### config.mk
export PLATFORM = asap7
export DESIGN_NAME = fetch_unit_flat
export DESIGN_NICKNAME = d
export VERILOG_FILES = /design/src/rtl/cpu_pkg.sv /design/src/rtl/fetch_unit_if.sv /design/src/rtl/fetch_unit_ifid_reg.sv /design/src/rtl/fetch_unit.sv /design/src/flat_wrapper.sv
export SDC_FILE = /design/constraint.sdc
export NUM_CORES = 1
export LEC_CHECK = 0
export BUFFER_PORTS_ARGS = -buffer_cell BUFx2_ASAP7_75t_R
export CAP_MARGIN = 25
export CORE_UTILIZATION = 40
export CORNER = WC
export CTS_CLUSTER_SIZE = 10
export DETAILED_ROUTE_END_ITERATION = 10
export MAX_ROUTING_LAYER = M5
export PLACE_DENSITY = 0.69
export REMOVE_ABC_BUFFERS = 1
export SYNTH_ARGS = -nofsm -noshare
export SYNTH_HDL_FRONTEND = slang
export SYNTH_SLANG_ARGS = --single-unit
### constraint.sdc
# times in ps, capacitances in fF
create_clock -name clk -period 730 [get_ports clk]
set_input_delay 146 -clock clk [delete_from_list [all_inputs] [get_ports clk]]
set_output_delay 146 -clock clk [all_outputs]
set_load 2 [all_outputs]
### src/rtl/cpu_pkg.sv
// Shared CPU constants, fetch state encoding
// and the fetch next-PC helper.
package cpu_pkg;

    localparam int ADDR_W   = 20;
    localparam int INST_W   = 32;
    localparam int HALF_W   = 16;
    localparam int LONG_BIT = 15;

    localparam logic [ADDR_W-1:0] VEC_ADDR = '0;

    typedef enum logic {
        FS_VEC = 1'b0,
        FS_RUN = 1'b1
    } fetch_state_t;

    function automatic logic [ADDR_W-1:0] next_pc(
        input logic [ADDR_W-1:0] pc,
        input logic              is_long
    );
        return pc + (is_long ? ADDR_W'(2) : ADDR_W'(1));
    endfunction

endpackage

### src/rtl/fetch_unit_if.sv
// Instruction memory bus, pipeline controls
// and IF/ID outputs of the fetch stage.
interface fetch_unit_if;
    import cpu_pkg::*;

    logic [ADDR_W-1:0] imem_addr;
    logic [INST_W-1:0] imem_data;
    logic              stall;
    logic              flush;
    logic              redirect_valid;
    logic [ADDR_W-1:0] redirect_pc;
    logic              ifid_valid;
    logic [INST_W-1:0] ifid_inst;
    logic              ifid_is_long;
    logic [ADDR_W-1:0] ifid_pc;
    logic [ADDR_W-1:0] ifid_next_pc;

    modport master (
        output imem_addr,
        input  imem_data,
        input  stall,
        input  flush,
        input  redirect_valid,
        input  redirect_pc,
        output ifid_valid,
        output ifid_inst,
        output ifid_is_long,
        output ifid_pc,
        output ifid_next_pc
    );

    modport slave (
        input  imem_addr,
        output imem_data,
        output stall,
        output flush,
        output redirect_valid,
        output redirect_pc,
        input  ifid_valid,
        input  ifid_inst,
        input  ifid_is_long,
        input  ifid_pc,
        input  ifid_next_pc
    );

endinterface

### src/rtl/fetch_unit_ifid_reg.sv
// IF/ID pipeline register: clear drops valid only,
// load captures a new instruction, otherwise hold.
module ifid_reg
    import cpu_pkg::*;
(
    input  logic              clk,
    input  logic              rst,
    input  logic              clear,
    input  logic              load,
    input  logic [INST_W-1:0] d_inst,
    input  logic              d_is_long,
    input  logic [ADDR_W-1:0] d_pc,
    input  logic [ADDR_W-1:0] d_next_pc,
    output logic              q_valid,
    output logic [INST_W-1:0] q_inst,
    output logic              q_is_long,
    output logic [ADDR_W-1:0] q_pc,
    output logic [ADDR_W-1:0] q_next_pc
);

    // Register update; a cleared slot keeps its stale payload bits.
    always_ff @(posedge clk) begin
        if (rst) begin
            q_valid   <= 1'b0;
            q_inst    <= '0;
            q_is_long <= 1'b0;
            q_pc      <= '0;
            q_next_pc <= '0;
        end else if (clear) begin
            q_valid   <= 1'b0;
        end else if (load) begin
            q_valid   <= 1'b1;
            q_inst    <= d_inst;
            q_is_long <= d_is_long;
            q_pc      <= d_pc;
            q_next_pc <= d_next_pc;
        end
    end

endmodule

### src/rtl/fetch_unit.sv
// Fetch stage: reset-vector load, PC sequencing,
// instruction sizing and IF/ID register control.
module fetch_unit
    import cpu_pkg::*;
(
    input  logic clk,
    input  logic rst,
    fetch_unit_if.master bus
);

    fetch_state_t      state_q;
    fetch_state_t      state_d;
    logic [ADDR_W-1:0] pc_q;
    logic [ADDR_W-1:0] pc_d;
    logic              is_long;
    logic [ADDR_W-1:0] npc;
    logic [INST_W-1:0] inst;
    logic              clear;
    logic              load;

    assign is_long = bus.imem_data[LONG_BIT];
    assign npc     = next_pc(pc_q, is_long);
    assign inst    = is_long ? bus.imem_data :
                     {{(INST_W-HALF_W){1'b0}},
                      bus.imem_data[HALF_W-1:0]};

    // State and PC registers.
    always_ff @(posedge clk) begin
        if (rst) begin
            state_q <= FS_VEC;
            pc_q    <= VEC_ADDR;
        end else begin
            state_q <= state_d;
            pc_q    <= pc_d;
        end
    end

    // Next state, next PC, memory address and IF/ID controls.
    always_comb begin
        state_d       = state_q;
        pc_d          = pc_q;
        clear         = 1'b0;
        load          = 1'b0;
        bus.imem_addr = pc_q;
        unique case (state_q)
            FS_VEC: begin
                bus.imem_addr = VEC_ADDR;
                pc_d          = bus.imem_data[ADDR_W-1:0];
                state_d       = FS_RUN;
            end
            FS_RUN: begin
                if (bus.redirect_valid) begin
                    pc_d  = bus.redirect_pc;
                    clear = 1'b1;
                end else if (bus.stall) begin
                    pc_d  = pc_q;
                end else if (bus.flush) begin
                    clear = 1'b1;
                end else begin
                    pc_d  = npc;
                    load  = 1'b1;
                end
            end
            default: begin
                state_d = FS_VEC;
            end
        endcase
    end

    ifid_reg u_ifid (
        .clk       (clk),
        .rst       (rst),
        .clear     (clear),
        .load      (load),
        .d_inst    (inst),
        .d_is_long (is_long),
        .d_pc      (pc_q),
        .d_next_pc (npc),
        .q_valid   (bus.ifid_valid),
        .q_inst    (bus.ifid_inst),
        .q_is_long (bus.ifid_is_long),
        .q_pc      (bus.ifid_pc),
        .q_next_pc (bus.ifid_next_pc)
    );

endmodule

### src/flat_wrapper.sv
// flat-port wrapper written by rule: the top's interface ports become plain ports
module fetch_unit_flat import cpu_pkg::*;
  (clk, rst, bus_imem_addr, bus_imem_data, bus_stall, bus_flush, bus_redirect_valid, bus_redirect_pc, bus_ifid_valid, bus_ifid_inst, bus_ifid_is_long, bus_ifid_pc, bus_ifid_next_pc);
  fetch_unit_if bus_i ();
  input  logic clk;
  input  logic rst;
  output wire logic [$bits(bus_i.imem_addr)-1:0] bus_imem_addr;
  input wire logic [$bits(bus_i.imem_data)-1:0] bus_imem_data;
  input wire logic [$bits(bus_i.stall)-1:0] bus_stall;
  input wire logic [$bits(bus_i.flush)-1:0] bus_flush;
  input wire logic [$bits(bus_i.redirect_valid)-1:0] bus_redirect_valid;
  input wire logic [$bits(bus_i.redirect_pc)-1:0] bus_redirect_pc;
  output wire logic [$bits(bus_i.ifid_valid)-1:0] bus_ifid_valid;
  output wire logic [$bits(bus_i.ifid_inst)-1:0] bus_ifid_inst;
  output wire logic [$bits(bus_i.ifid_is_long)-1:0] bus_ifid_is_long;
  output wire logic [$bits(bus_i.ifid_pc)-1:0] bus_ifid_pc;
  output wire logic [$bits(bus_i.ifid_next_pc)-1:0] bus_ifid_next_pc;
  assign bus_imem_addr = bus_i.imem_addr;
  assign bus_i.imem_data = bus_imem_data;
  assign bus_i.stall = bus_stall;
  assign bus_i.flush = bus_flush;
  assign bus_i.redirect_valid = bus_redirect_valid;
  assign bus_i.redirect_pc = bus_redirect_pc;
  assign bus_ifid_valid = bus_i.ifid_valid;
  assign bus_ifid_inst = bus_i.ifid_inst;
  assign bus_ifid_is_long = bus_i.ifid_is_long;
  assign bus_ifid_pc = bus_i.ifid_pc;
  assign bus_ifid_next_pc = bus_i.ifid_next_pc;
  fetch_unit u_core (.clk(clk), .rst(rst), .bus(bus_i));
endmodule
==> flow_metrics.env, run 1 <==
export IMPL_ctsHoldBuffers=0
export IMPL_synth_seq_area_share=0.3655
export IMPL_pre_cts_slack_ps=154.7
export IMPL_die_y_um=15.69
export IMPL_cts_tree="done"
export IMPL_required_ps=584
export IMPL_root_buffer="BUFx4"
export IMPL_pwr_share_seq=0.522
export IMPL_route_detailed_drc=0
export IMPL_power_density_nw_per_um2=3032
export IMPL_portBuffers=150
export IMPL_p_clk_frac=0.311
export IMPL_syn_area_per_cell_um2=0.1172
export IMPL_syn_cell_area_um2=75.00
export IMPL_worstSkewPairLatency_ps=97
export IMPL_grt_start_max_net_pins=54
export IMPL_pin_count=151
export IMPL_cp_cell_sequence="BUFx3, NOR2x1, BUFx2"
export IMPL_fin_nets=756
export IMPL_grt_usage=0.1083
export IMPL_final_common_cell="BUFx2"
export IMPL_numCtsBuffers=9
export IMPL_fin_cells=804
export IMPL_final_setup_viol_count=0
export IMPL_dr_pass1_iters=4
export IMPL_combPwrFrac=0.166
export IMPL_synth_comb_area_leader="compound AO/OA/AOI/OAI gates"
export IMPL_wl_um=1696
export IMPL_clockBufferDepth=2
export IMPL_skew_ps=6.762
export IMPL_cpPeakStageDelay_ps=156
export IMPL_dpl_cell_count=788
export IMPL_grt_remaining_overflow=0
export IMPL_drtAntennaViolNets=0
export IMPL_fin_ws_ps=132.0
export IMPL_vias=5422
export IMPL_ys_ff_latch=94
export IMPL_m2Wirelength_um=652
export IMPL_synth_compound_area_share=0.2374
export IMPL_final_cell_mix="BUFx2, DFFHQNx1, INVx1, OA211x2, NAND2x1"
export IMPL_die_area_um2=246.3
export IMPL_tns_ps=0
export IMPL_hpwl_um=1240
export IMPL_synth_flop_cell="DFFHQNx1"
export IMPL_grt_pass1_vias=5181
export IMPL_fin_crit_ps=598.0
export IMPL_cts_max_level=3
export IMPL_cpMaxStageDelayCell="DFFHQNx3"
export IMPL_crit_fanout=26
export IMPL_ir_worst_vdd_uv=942.0
export IMPL_p_switching_uw=66.02
export IMPL_wl_m4_um=187
export IMPL_post_cts_resized=0
export IMPL_worst_slew_pin_slew_ps=227.4
export IMPL_num_rows=50
export IMPL_synth_cell_type_count=36
export IMPL_yosys_area_share_adder=0
export IMPL_wl_m3_um=763
export IMPL_drt_initial_drc_count=90
export IMPL_syn_to_final_growth_pct=11.18
export IMPL_outcome="complete, no violations"
export IMPL_routedWlPerCell_um=2.109
export IMPL_p_int_uw=185.7
export IMPL_avgViaCountPerCell=6.744
export IMPL_slew_headroom=0.2894
export IMPL_cts_setup_buffers=0
export IMPL_arrival_ps=452
export IMPL_synth_xor_area_frac=0.02372
export IMPL_n_antenna_cell=0
export IMPL_critPathCaptureType="output port"
export IMPL_initial_core_util=0.4066
export IMPL_grt_pass1_wl_um=2591
export IMPL_hold_class="input port to flip-flop"
export IMPL_syn_inst=640
export IMPL_core_area_um2=184.4
export IMPL_rsz0062_at_grt="false"
export IMPL_drv_cap=0
export IMPL_critPathKind="flip-flop to output port"
export IMPL_fp_dieW_um=15.69
export IMPL_cts_clk_slew_worst_paths_ps=42
export IMPL_gp_congestion=0.5936
export IMPL_cp_start_kind="flip-flop"
export IMPL_async_reset_ff_frac=0
export IMPL_min_period_over_period=0.8192
export IMPL_p_sw_frac=0.2611
export IMPL_leakage_uw=1.099
export IMPL_drv_slew=0
export IMPL_hold_viol=0
export IMPL_drive_gt1_frac=0.4503
export IMPL_cts_num_sinks=94
export IMPL_clock_fmax_mhz=1672
export IMPL_synth_simple_area_share=0.2088
export IMPL_ys_warn_count=1
## cell families after synthesis
logic type / count (synthesis)
XOR/XNOR: 11
buffers and inverters: 204
AND/OR/NAND/NOR: 174
flip-flops: 94
AO/OA/AOI/OAI: 157
## power by group through the flow
stage	Combinational [uW]	Sequential (uW)	Clock, uW
2_1_floorplan	28.6	136	0
3_3_place_gp	41.9	137	0
3_5_place_dp	42.3	137	0
4_1_cts	42.4	132	80.2
5_1_grt	44.4	132	83.5
6_report	42.1	132	78.7
## routing by layer
| metal | GRT usage | part of all wire | vias up |
|---|---|---|---|
| M1 | - | - | 2158 |
| M2 | 0.1807 | 0.38 | 2840 |
| M3 | 0.1588 | 0.45 | 338 |
| M4 | 0.03239 | 0.11 | 86 |
| M5 | 0.03617 | 0.055 | 0 |
| M6 | - | 0 | 0 |
| M7 | - | 0 | - |
## critical path: cells and delay by family, from the launching register on
family	cells	cell delay, ps
flops	1	156
buf+inv	2	141
simple gates	1	45
## cell usage after synthesis (3+ instances only)
master | count | area share
AOI211x1 | 7 | 0.016
OR2x2 | 20 | 0.023
AO21x1 | 43 | 0.050
BUFx2 | 100 | 0.097
NOR2x1 | 32 | 0.037
AND3x1 | 21 | 0.024
AND4x1 | 3 | 0.0041
INVx1 | 94 | 0.055
OA21x2 | 14 | 0.019
OA211x2 | 62 | 0.096
OR4x1 | 5 | 0.0068
AOI21x1 | 6 | 0.0093
OAI21x1 | 3 | 0.0047
AND2x2 | 28 | 0.033
AO221x1 | 4 | 0.0078
AO32x1 | 6 | 0.0093
NAND2x1 | 46 | 0.054
DFFHQNx1 | 94 | 0.37
BUFx3 | 7 | 0.0082
AO22x1 | 5 | 0.0087
OR3x1 | 13 | 0.015
OR5x1 | 3 | 0.0047
XNOR2x2 | 8 | 0.017
## worst paths after layout
path / slack (ps) / end / cells after the start / startpoint
max reg2reg: 193 / u_core.u_ifid.q_inst[28]$_SDFFE_PP0P_ / 6 / u_core.state_q$_DFF_P_
min: 85 / u_core.pc_q[3]$_SDFFE_PP0P_ / 3 / bus_imem_data[3]
max: 132 / bus_imem_addr[16] / 3 / u_core.state_q$_DFF_P_
min reg2reg: 88 / u_core.u_ifid.q_next_pc[9]$_SDFFE_PP0P_ / 1 / u_core.u_ifid.q_next_pc[9]$_SDFFE_PP0P_
## flip-flops by register name, indices dropped and copies added, names as in the netlist
name and cells:
u_core.pc_q 20, u_core.u_ifid.q_next_pc 20, u_core.u_ifid.q_valid 1, u_core.u_ifid.q_pc 20
u_core.u_ifid.q_inst 32, u_core.state_q 1
## through the flow
stage	total power [uW]	hold slack, ps	util	instance area, um^2
after floorplan	165.0	81.78	-	66.83
after CTS	254.6	80.40	0.4521	83.38
after global routing	260.3	76.32	0.4521	83.38
final	252.8	84.64	0.4521	83.38
after global placement	178.8	86.89	0.4412	81.37
after detailed placement	179.4	86.63	0.4412	81.37
## layout make-up
type,instances,area (um^2)
Multi-Input combinational cell,342,35.24
Sequential cell,94,27.44
Inverter,95,4.228
Timing Repair Buffer,157,11.55
Clock inverter,1,0.07290
Clock buffer,15,1.939
Fill cell,954,101.1
Tap cell,100,2.916
(Power assumes the default switching activity.)
==> run 2, diff against run 1 <==
--- a/config.mk
+++ b/config.mk
@@ -5,6 +5,7 @@
 export SDC_FILE = /design/constraint.sdc
 export NUM_CORES = 1
 export LEC_CHECK = 0
+export ABC_AREA = 1
 export BUFFER_PORTS_ARGS = -buffer_cell BUFx2_ASAP7_75t_R
 export CAP_MARGIN = 25
 export CORE_UTILIZATION = 40
@@ -12,7 +13,7 @@
 export CTS_CLUSTER_SIZE = 10
 export DETAILED_ROUTE_END_ITERATION = 10
 export MAX_ROUTING_LAYER = M5
-export PLACE_DENSITY = 0.69
+export PLACE_DENSITY = 0.72
 export REMOVE_ABC_BUFFERS = 1
 export SYNTH_ARGS = -nofsm -noshare
 export SYNTH_HDL_FRONTEND = slang
==> constraint.sdc (replaced) <==
# times in ps, capacitances in fF
create_clock -name clk -period 540 [get_ports clk]
set_input_delay 108 -clock clk [delete_from_list [all_inputs] [get_ports clk]]
set_output_delay 108 -clock clk [all_outputs]
set_load 2 [all_outputs]
==> flow_metrics.env, run 2 <==
export IMPL_grt_usage=0.1077
export IMPL_cpPeakStageDelay_ps=109
export IMPL_hpwl_um=1193
export IMPL_critPathCaptureType="output port"
export IMPL_syn_inst=601
export IMPL_die_area_um2=243.6
export IMPL_routedWlPerCell_um=1.962
export IMPL_drv_slew=0
export IMPL_synth_top_area_frac=0.3700
export IMPL_min_from="bus_imem_data[7]"
export IMPL_cpMaxStageDelayCell="DFFHQNx3"
export IMPL_gp_congestion=0.5556
export IMPL_numCtsBuffers=9
export IMPL_syn_area_per_cell_um2=0.1233
export IMPL_ff_latch_area_um2=27.44
export IMPL_vias=5452
export IMPL_grt_pass1_wl_um=2586
export IMPL_min_period_over_period=0.9050
export IMPL_power_density_nw_per_um2=3967
export IMPL_largest_register="u_core.u_ifid.q_inst"
export IMPL_root_buffer="BUFx4"
export IMPL_skew_ps=7.859
export IMPL_r2r_slack_ps=90
export IMPL_num_rows=50
export IMPL_worstSkewPairLatency_ps=97
export IMPL_synth_cell_type_count=27
export IMPL_syn_cell_area_um2=74.08
export IMPL_hold_path_end="u_core.u_ifid.q_inst[7]$_SDFFE_PP0P_"
export IMPL_n_antenna_cell=0
export IMPL_fp_dieW_um=15.61
export IMPL_largest_reg_flops=32
export IMPL_cts_max_level=3
export IMPL_synth_commonest_cells="INVx1, DFFHQNx1, OA21x2"
export IMPL_yosysMostFrequentCell="INVx1"
export IMPL_final_cell_mix="BUFx2, INVx1, DFFHQNx1, OA21x2, AOI21x1"
export IMPL_crit_fanout=22
export IMPL_drt_initial_drc_count=68
export IMPL_tns_ps=0
export IMPL_drive_gt1_frac=0.4450
export IMPL_hold_viol=0
export IMPL_synth_seq_area_share=0.3700
export IMPL_dr_pass1_iters=3
export IMPL_route_detailed_drc=0
export IMPL_grt_start_max_net_pins=59
export IMPL_fin_cells=837
export IMPL_arrival_ps=381
export IMPL_clock_fmax_mhz=2046
export IMPL_r2r_start="u_core.pc_q[3]$_SDFFE_PP0P_"
export IMPL_leakage_uw=1.152
export IMPL_initial_core_util=0.4049
export IMPL_grt_pass1_vias=5219
export IMPL_min_path_cells=2
export IMPL_fin_crit_ps=488.7
export IMPL_avgViaCountPerCell=6.514
export IMPL_drtAntennaViolNets=0
export IMPL_syn_to_final_growth_pct=18.50
export IMPL_wl_um=1642
export IMPL_outcome="complete, no violations"
export IMPL_cp_cell_sequence="BUFx3, NOR2x1, BUFx2"
export IMPL_grt_remaining_overflow=0
export IMPL_fin_nets=789
export IMPL_cts_clk_slew_worst_paths_ps=45
export IMPL_rsz0062_at_grt="false"
export IMPL_async_reset_ff_frac=0
export IMPL_required_ps=432
export IMPL_reg2reg_to="u_core.pc_q[16]$_SDFFE_PP0P_"
export IMPL_slew_headroom=0.2721
export IMPL_worst_slew_pin_slew_ps=232.9
export IMPL_drv_cap=0
export IMPL_hold_class="input port to flip-flop"
export IMPL_cts_num_sinks=94
export IMPL_ir_worst_vdd_uv=1209
export IMPL_core_area_um2=183.0
export IMPL_r2r_cells=10
export IMPL_cp_start_kind="flip-flop"
export IMPL_cts_tree="done"
export IMPL_yosysTopAreaCell="DFFHQNx1"
export IMPL_ys_ff_latch=94
export IMPL_final_common_cell="BUFx2"
export IMPL_final_setup_viol_count=0
export IMPL_multi_input_area_um2=38.35
export IMPL_ys_warn_count=1
export IMPL_ys_top_cells_by_area="DFFHQNx1, OA21x2, AOI21x1"
export IMPL_critPathKind="flip-flop to output port"
export IMPL_synth_flop_cell="DFFHQNx1"
export IMPL_n_fill_cell=1020
export IMPL_die_y_um=15.61
export IMPL_clockBufferDepth=2
export IMPL_portBuffers=150
export IMPL_pin_count=151
export IMPL_dpl_cell_count=821
==> run 2: where the power goes <==
group	leakage [uW]	total [uW]	switching [uW]	internal, uW
logic	0.867	64.2	34.1	29.2
clock network	0.0357	107	54.0	52.7
registers	0.249	177	7.10	170
==> run 2: final cells by class <==
type,count,share of cell area
Inverter,110,0.05614
Timing Repair Buffer,163,0.1383
Tap cell,100,0.03322
Clock buffer,15,0.02209
Clock inverter,1,0.0008304
Sequential cell,94,0.3126
Multi-Input combinational cell,354,0.4368
==> run 2: worst max-delay path by stage <==
stage	start	endpoint	slack, ps
finish	u_core.state_q$_DFF_P_	bus_imem_addr[19]	51
global route	u_core.state_q$_DFF_P_	bus_imem_addr[19]	35
CTS	u_core.state_q$_DFF_P_	bus_imem_addr[19]	16
detailed placement	bus_imem_data[15]	u_core.pc_q[16]$_SDFFE_PP0P_	71
global placement	bus_imem_data[15]	u_core.pc_q[16]$_SDFFE_PP0P_	75
floorplan	u_core.state_q$_DFF_P_	u_core.u_ifid.q_inst[16]$_SDFFE_PP0P_	-675
==> run 2: per-stage QoR <==
stage                     total power [uW]    util  cell area [um^2]  worst slack [ps]  hold slack (ps)
final                                348.3  0.4798             87.79             51.29            42.71
after global routing                 358.6  0.4798             87.79             35.46            36.57
after CTS                            350.6  0.4796             87.76             15.91            40.16
after detailed placement             248.8  0.4686             85.75             71.11            78.28
after global placement               248.7  0.4686             85.75             75.18            77.56
after floorplan                      227.6       -             70.61            -674.6            75.54
==> run 2: repair_timing <==
item | 4_1_cts | 5_1_grt
setup buffers | 0 | 0
hold buffers | 0 | 0
gates resized for setup | 0 | 2
setup endpoints to repair | 0 | 2
==> run 2: cell families (layout without fill, tap and decap cells) <==
kind of cell	Yosys count	in the layout	synth area share
flops	94	94	0.3700
simple gates	125	125	0.1624
xor+xnor	11	11	0.02381
compound gates	218	218	0.3314
buf+inv	153	289	0.1124
==> run 2: critical path: cells and delay by family, from the launching register on <==
family | cells | cell delay (ps)
simple gates | 1 | 43
flops | 1 | 109
buf+inv | 2 | 121
==> run 2: metal layers <==
metal | wire length [um] | share of wire | GRT usage
M2 | 706 | 0.43 | 0.1984
M3 | 735 | 0.45 | 0.1546
M4 | 133 | 0.081 | 0.02463
M5 | 66 | 0.040 | 0.02779
M6 | 0 | 0 | -
M7 | 0 | 0 | -
==> run 3, diff against run 2 <==
--- a/config.mk
+++ b/config.mk
@@ -8,8 +8,10 @@
 export ABC_AREA = 1
 export BUFFER_PORTS_ARGS = -buffer_cell BUFx2_ASAP7_75t_R
 export CAP_MARGIN = 25
+export CORE_ASPECT_RATIO = 1.25
 export CORE_UTILIZATION = 40
 export CORNER = WC
+export CTS_BUF_LIST = BUFx8_ASAP7_75t_R
 export CTS_CLUSTER_SIZE = 10
 export DETAILED_ROUTE_END_ITERATION = 10
 export MAX_ROUTING_LAYER = M5
==> flow_metrics.env, run 3 (same netlist as run 2, synthesis figures left out) <==
export IMPL_min_period_over_period=0.8845
export IMPL_root_buffer="BUFx8"
export IMPL_drt_initial_drc_count=43
export IMPL_ctsHoldBuffers=0
export IMPL_multi_input_area_um2=38.35
export IMPL_use_m2=0.1979
export IMPL_syn_to_final_growth_pct=18.91
export IMPL_fin_cells=847
export IMPL_drive_gt1_frac=0.4422
export IMPL_drv_slew=0
export IMPL_avgViaCountPerCell=6.421
export IMPL_post_cts_resized=0
export IMPL_final_common_cell="BUFx2"
export IMPL_clock_fmax_mhz=2094
export IMPL_grt_start_max_net_pins=59
export IMPL_grt_remaining_overflow=0
export IMPL_vias=5439
export IMPL_dr_pass1_iters=3
export IMPL_hold_viol=0
export IMPL_drtAntennaViolNets=0
export IMPL_use_m3=0.1588
export IMPL_worst_slew_pin_slew_ps=248.8
export IMPL_leakage_uw=1.151
export IMPL_pin_count=151
export IMPL_initial_core_util=0.4051
export IMPL_required_ps=432
export IMPL_ir_worst_vdd_uv=1451
export IMPL_drv_cap=0
export IMPL_slew_headroom=0.2226
export IMPL_dpl_cell_count=832
export IMPL_cts_setup_buffers=0
export IMPL_fin_nets=788
export IMPL_critPathKind="flip-flop to output port"
export IMPL_gp_congestion=0.5598
export IMPL_numCtsBuffers=9
export IMPL_ff_latch_area_um2=27.44
export IMPL_crit_fanout=43
export IMPL_fin_ws_ps=62.37
export IMPL_busiest_layer="M2"
export IMPL_arrival_ps=370
export IMPL_critPathCaptureType="output port"
export IMPL_die_y_um=17.22
export IMPL_skew_ps=4.682
export IMPL_wl_um=1633
export IMPL_final_cell_mix="BUFx2, INVx1, DFFHQNx1, OA21x2, AOI21x1"
export IMPL_power_density_nw_per_um2=3967
export IMPL_fp_dieW_um=14.17
export IMPL_die_area_um2=244.0
export IMPL_fin_crit_ps=477.6
export IMPL_clockBufferDepth=2
export IMPL_route_detailed_drc=0
export IMPL_cp_start_kind="flip-flop"
export IMPL_pre_cts_slack_ps=57.12
export IMPL_grt_pass1_wl_um=2562
export IMPL_portBuffers=150
export IMPL_routedWlPerCell_um=1.928
export IMPL_num_rows=56
export IMPL_cts_max_level=3
export IMPL_grt_pass1_vias=5172
export IMPL_worstSkewPairLatency_ps=78
export IMPL_core_area_um2=182.9
export IMPL_hpwl_um=1162
export IMPL_outcome="complete, no violations"
export IMPL_cts_num_sinks=94
export IMPL_n_fill_cell=1000
export IMPL_largest_reg_flops=32
export IMPL_hold_class="input port to flip-flop"
export IMPL_cts_tree="done"
export IMPL_n_antenna_cell=0
export IMPL_rsz0062_at_grt="false"
export IMPL_largest_register="u_core.u_ifid.q_inst"
export IMPL_cts_clk_slew_worst_paths_ps=27
export IMPL_m4_usage=0.01887
export IMPL_final_setup_viol_count=0
export IMPL_grt_usage=0.1082
## run 3: where the power goes
group          internal, uW  total (uW)  leakage (uW)  switching, uW
Combinational          29.3        64.2         0.864           34.1
Clock                  51.6         107        0.0372           55.2
Sequential              171         178         0.249           7.03
Total                   252         349          1.15           96.3
## run 3: layout make-up
cell class / count / share of cell area
multi-input cells: 354 / 0.4353
flip-flops and latches: 94 / 0.3115
repair buffers: 162 / 0.1367
inverters: 110 / 0.05594
well taps: 112 / 0.03707
clock buffers: 10 / 0.01986
clock inverters: 5 / 0.003641
## run 3: final timing paths
path / slack (ps) / cells past startpoint / startpoint / to
min reg2reg: 78 / 1 / u_core.u_ifid.q_pc[16]$_SDFFE_PP0P_ / u_core.u_ifid.q_pc[16]$_SDFFE_PP0P_
max: 62 / 3 / u_core.state_q$_DFF_P_ / bus_imem_addr[10]
max reg2reg: 90 / 10 / u_core.pc_q[3]$_SDFFE_PP0P_ / u_core.pc_q[16]$_SDFFE_PP0P_
min: 67 / 2 / bus_imem_data[7] / u_core.u_ifid.q_inst[7]$_SDFFE_PP0P_
## run 3: layer usage
layer  routed length (um)  vias to the layer above
M2                    695                     2889
M1                      -                     2182
M3                    752                      282
M7                      0                        -
M5                     75                        0
M4                    109                       86
M6                      0                        0
## run 3: worst max-delay path, stage by stage, from the launching register on
cell      delay, ps
DFFHQNx3         95
BUFx5            93
NOR2x1           49
BUFx2            45
## run 3: per-stage QoR
step           instance area [um^2]  setup TNS, ps  hold slack, ps    util  total power, uW
6_report                      88.09              0           66.89  0.4817            349.5
5_1_grt                       88.09              0           61.59  0.4817            360.1
4_1_cts                       88.09              0           64.59  0.4817            352.3
3_5_place_dp                  86.02              0           77.97  0.4703            248.6
3_3_place_gp                  86.02              0           78.04  0.4703            248.4
2_1_floorplan                 70.61         -50260           75.54       -            227.6
